### src/rtl/msk_hpc3_feed.sv
`default_nettype none
// ============================================================================
// Module  : msk_hpc3_feed
// Brief   : Operand/randomness feeder for the swapped-input HPC3 masked AND
//           gadget, with a seeded xorshift64 PRNG and pipeline-valid tracking.
// Revision: 1.0 - initial release
// ============================================================================
module msk_hpc3_feed #(
  parameter int D             = 2,
  parameter int RND_W         = D * (D - 1),
  parameter int WARMUP_CYCLES = 16
) (
  input  logic             clk,
  input  logic             rst,
  input  logic             seed_valid,
  input  logic [63:0]      seed,
  input  logic             in_valid,
  output logic             in_ready,
  input  logic [D-1:0]     ina_in,
  input  logic [D-1:0]     inb_in,
  output logic [D-1:0]     ina_o,
  output logic [D-1:0]     inb_o,
  output logic [D-1:0]     inb_prev_o,
  output logic [RND_W-1:0] rnd_o,
  output logic             g_in_valid,
  output logic             g_out_valid
);

  localparam int                 c_cnt_w = (WARMUP_CYCLES > 1) ? $clog2(WARMUP_CYCLES) : 1;
  localparam logic [c_cnt_w-1:0] c_last  = c_cnt_w'(WARMUP_CYCLES - 1);

  typedef enum logic [1:0] {
    S_UNSEEDED = 2'd0,
    S_WARMUP   = 2'd1,
    S_RUN      = 2'd2
  } state_t;

  state_t             r_state;
  logic [63:0]        r_x;
  logic [c_cnt_w-1:0] r_cnt;
  logic [D-1:0]       r_ina;
  logic [D-1:0]       r_inb;
  logic [D-1:0]       r_inb_prev;
  logic [RND_W-1:0]   r_rnd;
  logic               r_g_in_valid;
  logic               r_g_out_valid;

  logic [63:0]        w_x_next;
  logic               w_accept;

  function automatic logic [63:0] xorshift64(input logic [63:0] x);
    logic [63:0] t;
    t = x ^ (x << 13);
    t = t ^ (t >> 7);
    t = t ^ (t << 17);
    return t;
  endfunction

  assign w_x_next = xorshift64(r_x);
  assign in_ready = (r_state == S_RUN) && !seed_valid;
  assign w_accept = in_valid && in_ready;

  always_ff @(posedge clk or posedge rst) begin
    if (rst) begin
      r_state       <= S_UNSEEDED;
      r_x           <= 64'd0;
      r_cnt         <= '0;
      r_ina         <= '0;
      r_inb         <= '0;
      r_inb_prev    <= '0;
      r_rnd         <= '0;
      r_g_in_valid  <= 1'b0;
      r_g_out_valid <= 1'b0;
    end else begin
      // Pipeline stages drain regardless of reseeding.
      r_inb_prev    <= r_inb;
      r_g_out_valid <= r_g_in_valid;
      r_g_in_valid  <= 1'b0;

      if (seed_valid) begin
        r_x     <= (seed == 64'd0) ? 64'd1 : seed;
        r_cnt   <= '0;
        r_state <= S_WARMUP;
      end else begin
        case (r_state)
          S_UNSEEDED: ;
          S_WARMUP: begin
            r_x <= w_x_next;
            if (r_cnt == c_last) begin
              r_state <= S_RUN;
            end else begin
              r_cnt <= r_cnt + c_cnt_w'(1);
            end
          end
          S_RUN: begin
            if (w_accept) begin
              r_x          <= w_x_next;
              r_rnd        <= w_x_next[RND_W-1:0];
              r_ina        <= ina_in;
              r_inb        <= inb_in;
              r_g_in_valid <= 1'b1;
            end
          end
          default: r_state <= S_UNSEEDED;
        endcase
      end
    end
  end

  assign ina_o       = r_ina;
  assign inb_o       = r_inb;
  assign inb_prev_o  = r_inb_prev;
  assign rnd_o       = r_rnd;
  assign g_in_valid  = r_g_in_valid;
  assign g_out_valid = r_g_out_valid;

endmodule
`default_nettype wire
### config.mk
export PLATFORM = asap7
export DESIGN_NAME = msk_hpc3_feed
export DESIGN_NICKNAME = d
export VERILOG_FILES = /design/src/rtl/msk_hpc3_feed.sv
export SDC_FILE = /design/constraint.sdc
export NUM_CORES = 1
export LEC_CHECK = 0
export BUFFER_PORTS_ARGS = -buffer_cell BUFx2_ASAP7_75t_R
export CORE_ASPECT_RATIO = 1.4
export CORE_MARGIN = 2
export CORE_UTILIZATION = 45
export CORNER = TC
export CTS_CLUSTER_SIZE = 20
export DETAILED_ROUTE_END_ITERATION = 10
export GPL_TIMING_DRIVEN = 1
export HOLD_SLACK_MARGIN = 10.0
export PLACE_DENSITY = 0.69
export SYNTH_ARGS = -nofsm -noshare
export SYNTH_HDL_FRONTEND = slang
export SYNTH_SLANG_ARGS = --single-unit
### constraint.sdc
# times in ps, capacitances in fF
create_clock -name clk -period 240 [get_ports clk]
set_input_delay 48 -clock clk [delete_from_list [all_inputs] [get_ports clk]]
set_output_delay 48 -clock clk [all_outputs]
set_load 2 [all_outputs]
# After elaboration in Yosys (flattened, before gate mapping)

Index checks and enable logic that the tools add are counted.

Memory bits (read-only): 0
Bits in registers: 80
Memories: 0
Bits in latches: 0
Input bits: 72
Output and inout bits: 11
Bits in writable memories: 0

Bitwise operators: 4
Shift operators: 0
$mul: 0
Div/mod/pow operators: 0
Multiplexer cells: 13
Magnitude comparators: 0
Reductions and logical operators: 12
Eq/ne operators: 7
$add $sub $neg: 1

Operators with widths:

| cell                | count |
|---|---|
| $mux 64             | 3 |
| $pmux 64 s2         | 1 |
| $xor 64x64->64      | 2 |
| $logic_not 64->1    | 1 |
| $xor 64x57->64      | 1 |
| $mux 4              | 3 |
| $ne 3x3->1 const B  | 2 |
| $reduce_and 2->1    | 3 |
| $add 4x1->4 const B | 1 |
| $eq 4x4->1 const B  | 1 |
| $mux 2              | 2 |
| $pmux 2 s2          | 1 |
| $mux 1              | 3 |
| $reduce_and 3->1    | 1 |
| $reduce_bool 3->1   | 1 |
| $eq 2x1->1 const B  | 1 |
| $eq 2x2->1 const B  | 1 |
| $logic_and 1x1->1   | 2 |
| $logic_not 2->1     | 1 |
| $ne 2x1->1 const B  | 1 |
| $ne 2x2->1 const B  | 1 |
| $reduce_bool 2->1   | 1 |
| $reduce_or 2->1     | 1 |
| $logic_not 1->1     | 1 |
| $not 1->1           | 1 |

# Depth between registers and ports, before layout

Gate-level depths: netlist of run 1.

Depth after elaboration: 6
Depth in mapped cells: 7
Gate-level depth less buffers: 5

# Worst setup path before layout of run 1

Ideal clock, no wire load.

Path type: reg2reg
From: register r_x[50]
To: register r_x[60]
Library setup time: 27.7 ps
Stages on the path, launching flop included: 6
Data arrival time: 222.1 ps
Required time: 212.3 ps
Path slack: -9.9 ps
Path buffers: 0
Cell sequence: DFFASRHQNx1 > XOR2x2 > XNOR2x2 > XNOR2x2 > AO22x1 > AOI22x1

Cells in the longest elaborated chain, start to end: 6

Ends and longest elaborated chain:

| element                | RTL line | RTL |
|---|---|---|
| from (decl)            | 39       | `logic [63:0] r_x;` |
| from (signal assigned) | 81       | `r_x <= (seed == 64'd0) ? 64'd1 : seed;` |
| from (signal assigned) | 88       | `r_x <= w_x_next;` |
| from (signal assigned) | 97       | `r_x <= w_x_next;` |
| $xor 64x64->64 (*)     | 53       | `t = x ^ (x << 13);` |
| $xor 64x57->64 (*)     | 54       | `t = t ^ (t >> 7);` |
| $xor 64x64->64 (*)     | 55       | `t = t ^ (t << 17);` |
| $mux 64                | 96       | `if (w_accept) begin` |
| $pmux 64 s2 (*)        | 85       | `case (r_state)` |
| $mux 64 (*)            | 80       | `if (seed_valid) begin` |

Every way passes the cells marked *; elsewhere a longest branch is shown, timed or not. The select of a mux whose other input is x is not followed.
A chain may end at the register's enable or synchronous reset.

# Worst setup path in the final report of run 1

From: register r_state[1]
To: output in_ready

Cells in the longest elaborated chain, start to end: 2

Ends and longest elaborated chain:

| element                | RTL line | RTL |
|---|---|---|
| from (decl)            | 38       | `state_t r_state;` |
| from (signal assigned) | 65       | `r_state <= S_UNSEEDED;` |
| from (signal assigned) | 83       | `r_state <= S_WARMUP;` |
| from (signal assigned) | 90       | `r_state <= S_RUN;` |
| $eq 2x2->1             | 60       | `assign in_ready = (r_state == S_RUN) && !seed_valid;` |
| $logic_and 1x1->1      | 60       |  |
| to (decl)              | 18       | `output logic in_ready,` |

Every way passes these cells.

==> metrics.md, run 1 <==
| Metric | Value |
|---|---|
| Synth top area share | `34.7%` |
| Worst-Skew Late Latency | `69 ps` |
| Initial Utilization | `46.1%` |
| Max cap viols | `0` |
| Hold Crit Class | `primary input to register` |
| Post-synthesis sequential area ratio | `34.7%` |
| DR WL M4 | `260 um` |
| #FFs+latches synth | `80` |
| Vias | `6632` |
| M3 wire len | `1240 um` |
| Post-DP HPWL | `1810 um` |
| Most frequent cells after synthesis | `131 x XNOR2x2, 80 x DFFASRHQNx1, 67 x INVx1` |
| FF-to-FF End | `r_x[43]` |
| # port buffers | `82` |
| Routed Antenna Nets | `0` |
| Slew HR | `45.0%` |
| IO Pins | `83` |
| Total routed wirelength | `2370 um` |
| Finished Cell Area | `116 um2` |
| Number of nets in the layout | `937` |
| Hold Path End | `r_x[8]` |
| Root Buffer | `BUFx4` |
| Mapped Cells | `578` |
| CP Class | `register to primary output` |
| Layout Area Growth over Synthesis | `32.5%` |
| Drc violations | `0` |
| Via density | `6.70` |
| Synth Area per Inst | `0.151 um2` |
| PnR worst setup slack | `-23.1 ps` |
| Die height | `20.5 um` |
| Multi-input gate area | `52.6 um2` |
| Setup WS pre-CTS | `-25.3 ps` |
| Gpl congestion | `0.602` |
| Post-synth ARST share | `100%` |
| Total CTS buffers | `9` |
| DIE AREA | `323 um2` |
| Row cnt | `60` |
| Placed cell areas | `109 um2` |
| Failing checks | `negative setup slack` |
| Reg2reg start | `r_x[33]` |
| Synth Flop Type | `DFFASRHQNx1` |
| Endpoints failing setup | `58` |
| Critical path data arrival time | `215 ps` |
| Reg2reg path depth | `5` |
| Worst Path Required | `192 ps` |
| CTS tree | `built` |
| Crit end category | `primary output` |
| Total core area | `190 um2` |
| Warnings from Yosys | `1` |
| Layout cell share with drive strength beyond 1 | `55.9%` |
| Die X | `15.8 um` |
| Startpoint type of the worst setup path | `register` |
| CTS Buffer Depth | `2` |
| First-pass GRT wire length | `3550 um` |
| Worst Hold Path Cells | `4` |
| Initial DRC Count | `217` |
| Total negative slack | `-510 ps` |
| Wire length on M2 | `796 um` |
| Max Freq | `3800 MHz` |
| Post-Syn Area | `87.4 um2` |
| TritonRoute pass-1 iters | `4` |
| Period utilization | `110%` |
| Worst-Margin Slew | `176 ps` |
| Vias in the first global route | `6163` |
| DR WL/cell | `2.39 um` |
| Most common cell in the netlist | `XNOR2x2` |
| RSZ-0062 raised after global routing | `true` |
| Yosys cell types | `28` |
| Largest net degree at the start of global routing | `81` |
| Worst-path fanout max | `2` |
| Clock sink total | `80` |
| Status | `finished, violations left` |
| Register area | `30.3 um2` |
| H-tree level count | `3` |
| Slew Viols, Final | `0` |
| GRT overflow | `0` |
| Worst Hold Launch | `seed[8]` |
| FILL cells | `929` |
| Diode count | `0` |
| Clock Skew | `5.52 ps` |
| R2R setup slack | `-20 ps` |
| Clock transition at path regs | `31 ps` |
| GRT Overall Usage | `8.85%` |
| Largest cells by area after synthesis | `DFFASRHQNx1 35%, XNOR2x2 24%, XOR2x2 6.2%` |
| Hold Fails Final Rpt | `0` |
| Yosys top cell by area | `DFFASRHQNx1` |
| Clock period minus worst slack | `263 ps` |
==> registers in the layout, summed over array words and instances, names as in the netlist <==
name,count
r_x,64
r_cnt,4
ina_o,2
inb_o,2
inb_prev_o,2
r_state,2
rnd_o,2
g_in_valid,1
g_out_valid,1
==> metrics by stage <==
| stage | utilization, % | cells | hold WS [ps] |
|---|---|---|---|
| 2_1_floorplan | - | 657 | 55.7 |
| 3_3_place_gp | 57.2 | 938 | 49.6 |
| 3_5_place_dp | 57.2 | 938 | 51.5 |
| 4_1_cts | 60.3 | 979 | 10.4 |
| 5_1_grt | 61.0 | 990 | 11.9 |
| 6_report | 61.0 | 990 | 13.9 |
==> cells in the final DEF, fill, tap and decap left out, drive strengths merged, types with 11 or more instances in the layout <==
cell,netlist,routed
BUF,28,231
DFFASRHQN,80,80
OA211,17,17
AO21,28,28
NOR2,13,13
OR2,28,28
INV,67,72
OR4,11,11
AOI21,35,35
XOR2,34,34
AO32,28,28
NAND2,10,12
TIEHI,1,80
OA21,19,19
XNOR2,136,136
==> how the worst max path moves through the flow <==
stage | endpoint | slack [ps] | cells after the start | from
final | in_ready | -23 | 4 | r_state[1]
after global routing | in_ready | -33 | 4 | r_state[1]
after CTS | in_ready | -24 | 4 | r_state[1]
after detailed placement | r_x[0] | -25 | 6 | seed[30]
after global placement | r_x[0] | -22 | 6 | seed[58]
after floorplan | r_x[57] | -9 | 5 | r_x[47]
==> metal layers <==
layer  part of all wire, %  up-vias  GRT usage (%)
M1                       -     2421              -
M2                      34     3688           18.5
M3                      52      467           19.5
M4                      11       56           2.56
M5                     3.1        0           2.31
M6                       0        0              0
M7                       0        -              0
==> logic make-up after synthesis <==
| logic type | Yosys count | synth area share [%] |
|---|---|---|
| XOR/XNOR | 170 | 31.3 |
| buffers and inverters | 95 | 6.07 |
| AND/OR/NAND/NOR | 83 | 8.91 |
| flip-flops | 80 | 34.7 |
| other | 1 | 0.0500 |
| AO/OA/AOI/OAI | 149 | 19.0 |
==> worst max-delay path: stages (launching register included) <==
cell,delay [ps]
DFFASRHQNx1,67
BUFx3,25
NOR2x1,13
AND2x2,24
BUFx6f,17
==> layout make-up <==
type                            count  share of cell area, %
Clock buffer                        9                  0.793
Sequential cell                    80                   26.2
Tap cell                          120                   3.02
Inverter                           67                   2.57
Clock inverter                      7                   1.03
Timing Repair Buffer              222                   18.0
Tie cell                           80                   3.02
Multi-Input combinational cell    405                   45.4
==> timing repair <==
| action | CTS | global route |
|---|---|---|
| endpoints found under the setup margin | 59 | 62 |
| cloned | 5 | 1 |
| pin swaps | 58 | 37 |
| setup buffers | 19 | 7 |
| hold endpoints to repair | 18 | 4 |
| resized for setup | 38 | 11 |
| hold buffers | 1 | 4 |
Power of run 1 is left out: the tool's default activity adds up to more than one toggle a clock period on the data nets, which glitch-free logic cannot reach.
==> run 2, diff against run 1 <==
- CORE_UTILIZATION: 45 -> 43
- PLACE_DENSITY: 0.69 -> 0.67
==> run 2 against run 1 <==
The run still ends with negative setup slack unresolved. Setup slack gained 3.1 ps. Clock-buffer cell count rose by 2. First-iteration DRC count shrank 30%. Critical endpoint is now r_x[43]. Highest routed layer unchanged.
==> metrics.md, run 2 (synthesized netlist as in run 1, its figures left out) <==
| Metric | Value |
|---|---|
| CP Class | `register to register` |
| Worst path max stage delay | `77 ps (+10 ps)` |
| Period utilization | `108% (-1.3 points)` |
| Diode count | `0 (unchanged)` |
| Failing checks | `negative setup slack` |
| Initial Utilization | `44.3% (-1.8 points)` |
| H-tree level count | `3 (unchanged)` |
| Top flop regs | `r_x (64), r_cnt (4)` |
| Clock transition at path regs | `26 ps (-4 ps)` |
| Clock Skew | `4.26 ps (-1.26 ps)` |
| Number of nets in the layout | `937 (unchanged)` |
| Clock sink total | `80 (unchanged)` |
| Top reg by flops | `r_x` |
| IO Pins | `83 (unchanged)` |
| Root Buffer | `BUFx4` |
| RSZ-0062 raised after global routing | `true` |
| Max cap viols | `0 (unchanged)` |
| Total core area | `197 um2 (+4.0%)` |
| First-pass GRT wire length | `3580 um (+0.82%)` |
| Crit end category | `register` |
| PnR worst setup slack | `-20.0 ps (+3.12 ps)` |
| # port buffers | `82 (unchanged)` |
| Startpoint type of the worst setup path | `register` |
| Endpoints failing setup | `62 (+6.9%)` |
| M3 wire len | `1230 um (-0.89%)` |
| Commonest non-fill, non-tap cell in the layout | `XNOR2x2` |
| Status | `finished, violations left` |
| Total CTS buffers | `9 (unchanged)` |
| Layout Area Growth over Synthesis | `31.9%` |
| Max reg flops | `64 (unchanged)` |
| Worst-Margin Slew | `93.6 ps (-82.5 ps)` |
| CP cell instances | `XNOR2x2, XOR2x2, XNOR2x2, OA211x2, AO21x1` |
| DR top layer | `M5` |
| Wire length on M2 | `805 um (+1.1%)` |
| Post-DP HPWL | `1870 um (+3.1%)` |
| Hold Crit Class | `primary input to async pin` |
| Critical path's slowest cell | `DFFASRHQNx1` |
| DR WL M4 | `282 um (+8.5%)` |
| DIE AREA | `335 um2 (+3.6%)` |
| Slew HR | `70.7% (+26 points)` |
| CTS tree | `built` |
| Row cnt | `61 (+1.7%)` |
| Die X | `16.1 um (+1.7%)` |
| Layout cell share with drive strength beyond 1 | `56.0% (+0.11 points)` |
| Clock period minus worst slack | `260 ps (-3.12 ps)` |
| Total routed wirelength | `2370 um (+0.13%)` |
| Initial DRC Count | `152 (-30%)` |
| GRT Overall Usage | `8.55% (-0.30 points)` |
| Cell repeated most along the worst path | `XNOR2x2` |
| Largest net degree at the start of global routing | `40 (-51%)` |
| DR WL/cell | `2.39 um (about the same)` |
| Gpl congestion | `0.594 (-1.3%)` |
| Critical path data arrival time | `322 ps (+107 ps)` |
| Hold Fails Final Rpt | `0 (unchanged)` |
| Max Freq | `3850 MHz (+1.2%)` |
| Drc violations | `0 (unchanged)` |
| Routed Antenna Nets | `0 (unchanged)` |
| Slew Viols, Final | `0 (unchanged)` |
| GRT overflow | `0 (unchanged)` |
| Setup WS pre-CTS | `-26.9 ps (-1.53 ps)` |
| Worst-path fanout max | `3 (+1)` |
| Commonest cells after routing, fill and taps aside | `131 x XNOR2x2, 106 x BUFx3, 84 x BUFx2, 80 x DFFASRHQNx1, 80 x TIEHIx1` |
| Via density | `6.73 (+0.42%)` |
| Worst-Skew Late Latency | `66 ps (-2 ps)` |
| Vias | `6673 (+0.62%)` |
| CTS Buffer Depth | `2 (unchanged)` |
| Vias in the first global route | `6220 (+0.92%)` |
| Worst Path Required | `302 ps (+110 ps)` |
| TritonRoute pass-1 iters | `4 (unchanged)` |
| Die height | `20.9 um (+1.8%)` |
[run 2: changes by cell type in the layout (fill, tap and decap cells not counted), sizes merged]
cell,change
AND2,-1
CKINVDC,-2
NAND2,-2
BUF,+5
[run 2: final timing paths]
kind	startpoint	end	slack, ps	depth (start not counted)
max	r_x[33]	r_x[43]	-20	5
min	rst	g_out_valid	14	3
max reg2reg	r_x[33]	r_x[43]	-20	5
min reg2reg	g_in_valid	g_out_valid	48	1
max in group asynchronous	rst	r_x[4]	136	4
min in group clk	seed[8]	r_x[8]	16	4
[run 2: area by class of cell]
cell class              count  area, um2
multi-input cells         402       52.3
clock inverters             5      0.365
inverters                  67       2.96
fillers                   983       82.2
clock buffers              11       1.20
tie cells                  80       3.50
well taps                 122       3.56
repair buffers            225       21.0
flip-flops and latches     80       30.3
[run 2: stage by stage]
step	hold WS [ps]	utilization (%)	cell area (um2)	cells	setup TNS [ps]
floorplan	55.7	-	91.0	657	-49.4
global placement	50.3	55.1	109	946	-326
detailed placement	49.8	55.1	109	946	-378
CTS	13.5	57.9	114	988	-455
global route	12.1	58.4	115	992	-1138
finish	14.0	58.4	115	992	-622
[run 2: metal layers]
metal,global-route usage (%),up-vias
M1,-,2418
M2,17.9,3729
M3,18.5,485
M4,2.65,41
M5,2.29,0
M6,0,0
M7,0,-
[run 2: repair_timing]
item	CTS	global route
cloned	5	0
endpoints found under the setup margin	53	66
pin swaps	49	24
setup buffers	20	4
hold buffers	1	1
gates resized for setup	35	10
hold endpoints to repair	18	1
[run 2: critical path: cells and delay by family, from the launching register on]
family | cells | cell delay (ps)
flops | 1 | 77
compound gates | 2 | 55
xor+xnor | 3 | 122
Power of run 2 is left out for the same reason.
==> run 3, diff against run 2 <==
- CORE_ASPECT_RATIO: 1.4 -> 1.25
- CORE_UTILIZATION: 43 -> 54
- PLACE_DENSITY: 0.67 -> 0.8
==> run 3 against run 2 <==
The flow still finishes with violations (negative setup slack). Via count rose by 2.1%. Cell count fell by 0.91%. Cell area rose by 0.10%. Critical path type unchanged. First-iteration DRC count rose by 41%. Clock-buffer cell count rose by 1. Wire length fell by 1.4%. Critical path depth did not move. Worst hold slack improved by 1.3 ps. Die area fell by 16%. Global-route usage rose by 1.5 points.
==> metrics.md, run 3 (synthesized netlist as in run 1, its figures left out) <==
| Metric | Value |
|---|---|
| Layout Cells excl Fill | `983 (-0.91%)` |
| Layout cell share with drive strength beyond 1 | `57.0% (+1.0 points)` |
| Die X | `15.4 um (-4.2%)` |
| Commonest cells after routing, fill and taps aside | `131 x XNOR2x2, 121 x BUFx3, 83 x BUFx2, 80 x DFFASRHQNx1, 80 x TIEHIx1` |
| DIE AREA | `280 um2 (-16%)` |
| Gpl congestion | `0.608 (+2.5%)` |
| Critical path data arrival time | `303 ps (-19 ps)` |
| Reg2reg start | `r_x[25]` |
| Top flop regs | `r_x (64), r_cnt (4)` |
| Vias in the first global route | `6396 (+2.8%)` |
| Critical path's slowest cell | `DFFASRHQNx1` |
| Largest net degree at the start of global routing | `81 (+100%)` |
| Layout Area Growth over Synthesis | `32.0%` |
| Initial Utilization | `55.2% (+11 points)` |
| Worst-Margin Slew | `143 ps (+49.4 ps)` |
| PnR worst setup slack | `-15.8 ps (+4.21 ps)` |
| Post-DP HPWL | `1790 um (-4.5%)` |
| Max Freq | `3910 MHz (+1.6%)` |
| Reg2reg path depth | `5 (unchanged)` |
| Status | `finished, violations left` |
| Commonest non-fill, non-tap cell in the layout | `XNOR2x2` |
| Slew Viols, Final | `0 (unchanged)` |
| Period utilization | `107% (-1.8 points)` |
| Clock sink total | `80 (unchanged)` |
| Endpoints failing setup | `60 (-3.2%)` |
| Drc violations | `0 (unchanged)` |
| First-pass GRT wire length | `3480 um (-2.8%)` |
| Diode count | `0 (unchanged)` |
| Slew HR | `55.3% (-15 points)` |
| Root Buffer | `BUFx4` |
| Max reg flops | `64 (unchanged)` |
| Failing checks | `negative setup slack` |
| GRT overflow | `0 (unchanged)` |
| Worst-path fanout max | `3 (unchanged)` |
| TritonRoute pass-1 iters | `4 (unchanged)` |
| Total CTS buffers | `9 (unchanged)` |
| Hold WS | `15.3 ps (+1.31 ps)` |
| CTS tree | `built` |
| Routed Antenna Nets | `0 (unchanged)` |
| CP cell instances | `XNOR2x2, XNOR2x2, XNOR2x2, XNOR2x2, AOI21x1` |
| R2R setup slack | `-16 ps (+4 ps)` |
| Clock transition at path regs | `27 ps (about the same)` |
| Via density | `6.93 (+3.0%)` |
| CP Class | `register to register` |
| GRT Overall Usage | `10.1% (+1.5 points)` |
| DR WL/cell | `2.38 um (-0.53%)` |
| Initial DRC Count | `214 (+41%)` |
| Setup WS pre-CTS | `-29.5 ps (-2.66 ps)` |
| FF-to-FF End | `r_x[31]` |
| Hold Crit Class | `primary input to async pin` |
| Clock period minus worst slack | `256 ps (-4.21 ps)` |
| Worst Path Required | `287 ps (-15 ps)` |
| IO Pins | `83 (unchanged)` |
| Startpoint type of the worst setup path | `register` |
| Total core area | `158 um2 (-20%)` |
| DR WL M4 | `325 um (+15%)` |
| Finished Cell Area | `115 um2 (+0.10%)` |
| Hold Fails Final Rpt | `0 (unchanged)` |
| Wire length on M2 | `718 um (-11%)` |
| CTS Buffer Depth | `2 (unchanged)` |
| M3 wire len | `1240 um (+1.2%)` |
| H-tree level count | `3 (unchanged)` |
| Die height | `18.2 um (-13%)` |
| Crit end category | `register` |
| Row cnt | `52 (-15%)` |
| Placed cell count | `939 (-0.74%)` |
| Placed cell areas | `109 um2 (+0.35%)` |
| Cell repeated most along the worst path | `XNOR2x2` |
| Vias | `6814 (+2.1%)` |
| Top reg by flops | `r_x` |
| Clock Skew | `4.94 ps (+0.681 ps)` |
| Number of nets in the layout | `946 (+0.96%)` |
| Max cap viols | `0 (unchanged)` |
| Worst path max stage delay | `79 ps (about the same)` |
| RSZ-0062 raised after global routing | `true` |
| Worst-Skew Late Latency | `67 ps (about the same)` |
| Total routed wirelength | `2340 um (-1.4%)` |
| # port buffers | `82 (unchanged)` |
[run 3: per-stage QoR]
step | utilization (%) | TNS (ps)
after floorplan | - | -49.4
after CTS | 71.7 | -300
after global placement | 68.9 | -564
after global routing | 72.8 | -882
after detailed placement | 68.9 | -669
final | 72.8 | -493
[run 3: what timing repair did]
action	4_1_cts	5_1_grt
gates cloned	3	0
hold buffers	0	0
endpoints found under the hold margin	0	0
endpoints found under the setup margin	64	71
resized for setup	30	15
setup buffers	14	12
pin swaps	75	19
[run 3: final cells by class]
| type | count | area [um2] |
|---|---|---|
| tie | 80 | 3.50 |
| multi-input combinational | 402 | 52.5 |
| inverter | 67 | 2.97 |
| tap | 104 | 3.03 |
| timing repair buffer | 234 | 21.5 |
| clock inverter | 4 | 0.335 |
| fill | 712 | 43.1 |
| sequential | 80 | 30.3 |
| clock buffer | 12 | 1.27 |
[run 3: worst max-delay path, delay by kind of cell, from the launching register on]
kind | cells | cell delay (ps)
AOI/OAI and AO/OA | 1 | 11
xor gates and xnor gates | 4 | 146
DFF | 1 | 79
[run 3: how the worst max path moves through the flow]
stage	to	cells after the start	slack (ps)	startpoint
floorplan	r_x[57]	5	-9	r_x[47]
global placement	r_x[0]	6	-24	seed[57]
detailed placement	r_x[0]	6	-30	seed[57]
CTS	r_x[31]	5	-15	r_x[25]
global route	r_x[60]	7	-21	r_state[0]
finish	r_x[31]	5	-16	r_x[25]
[run 3: per-layer routing]
layer | up-vias | GRT usage (%) | part of all wire (%)
M2 | 3774 | 20.9 | 31
M4 | 47 | 3.28 | 14
M7 | - | 0 | 0
M5 | 0 | 1.99 | 2.1
M1 | 2435 | - | -
M3 | 558 | 22.4 | 53
M6 | 0 | 0 | 0
Power of run 3 is left out for the same reason.
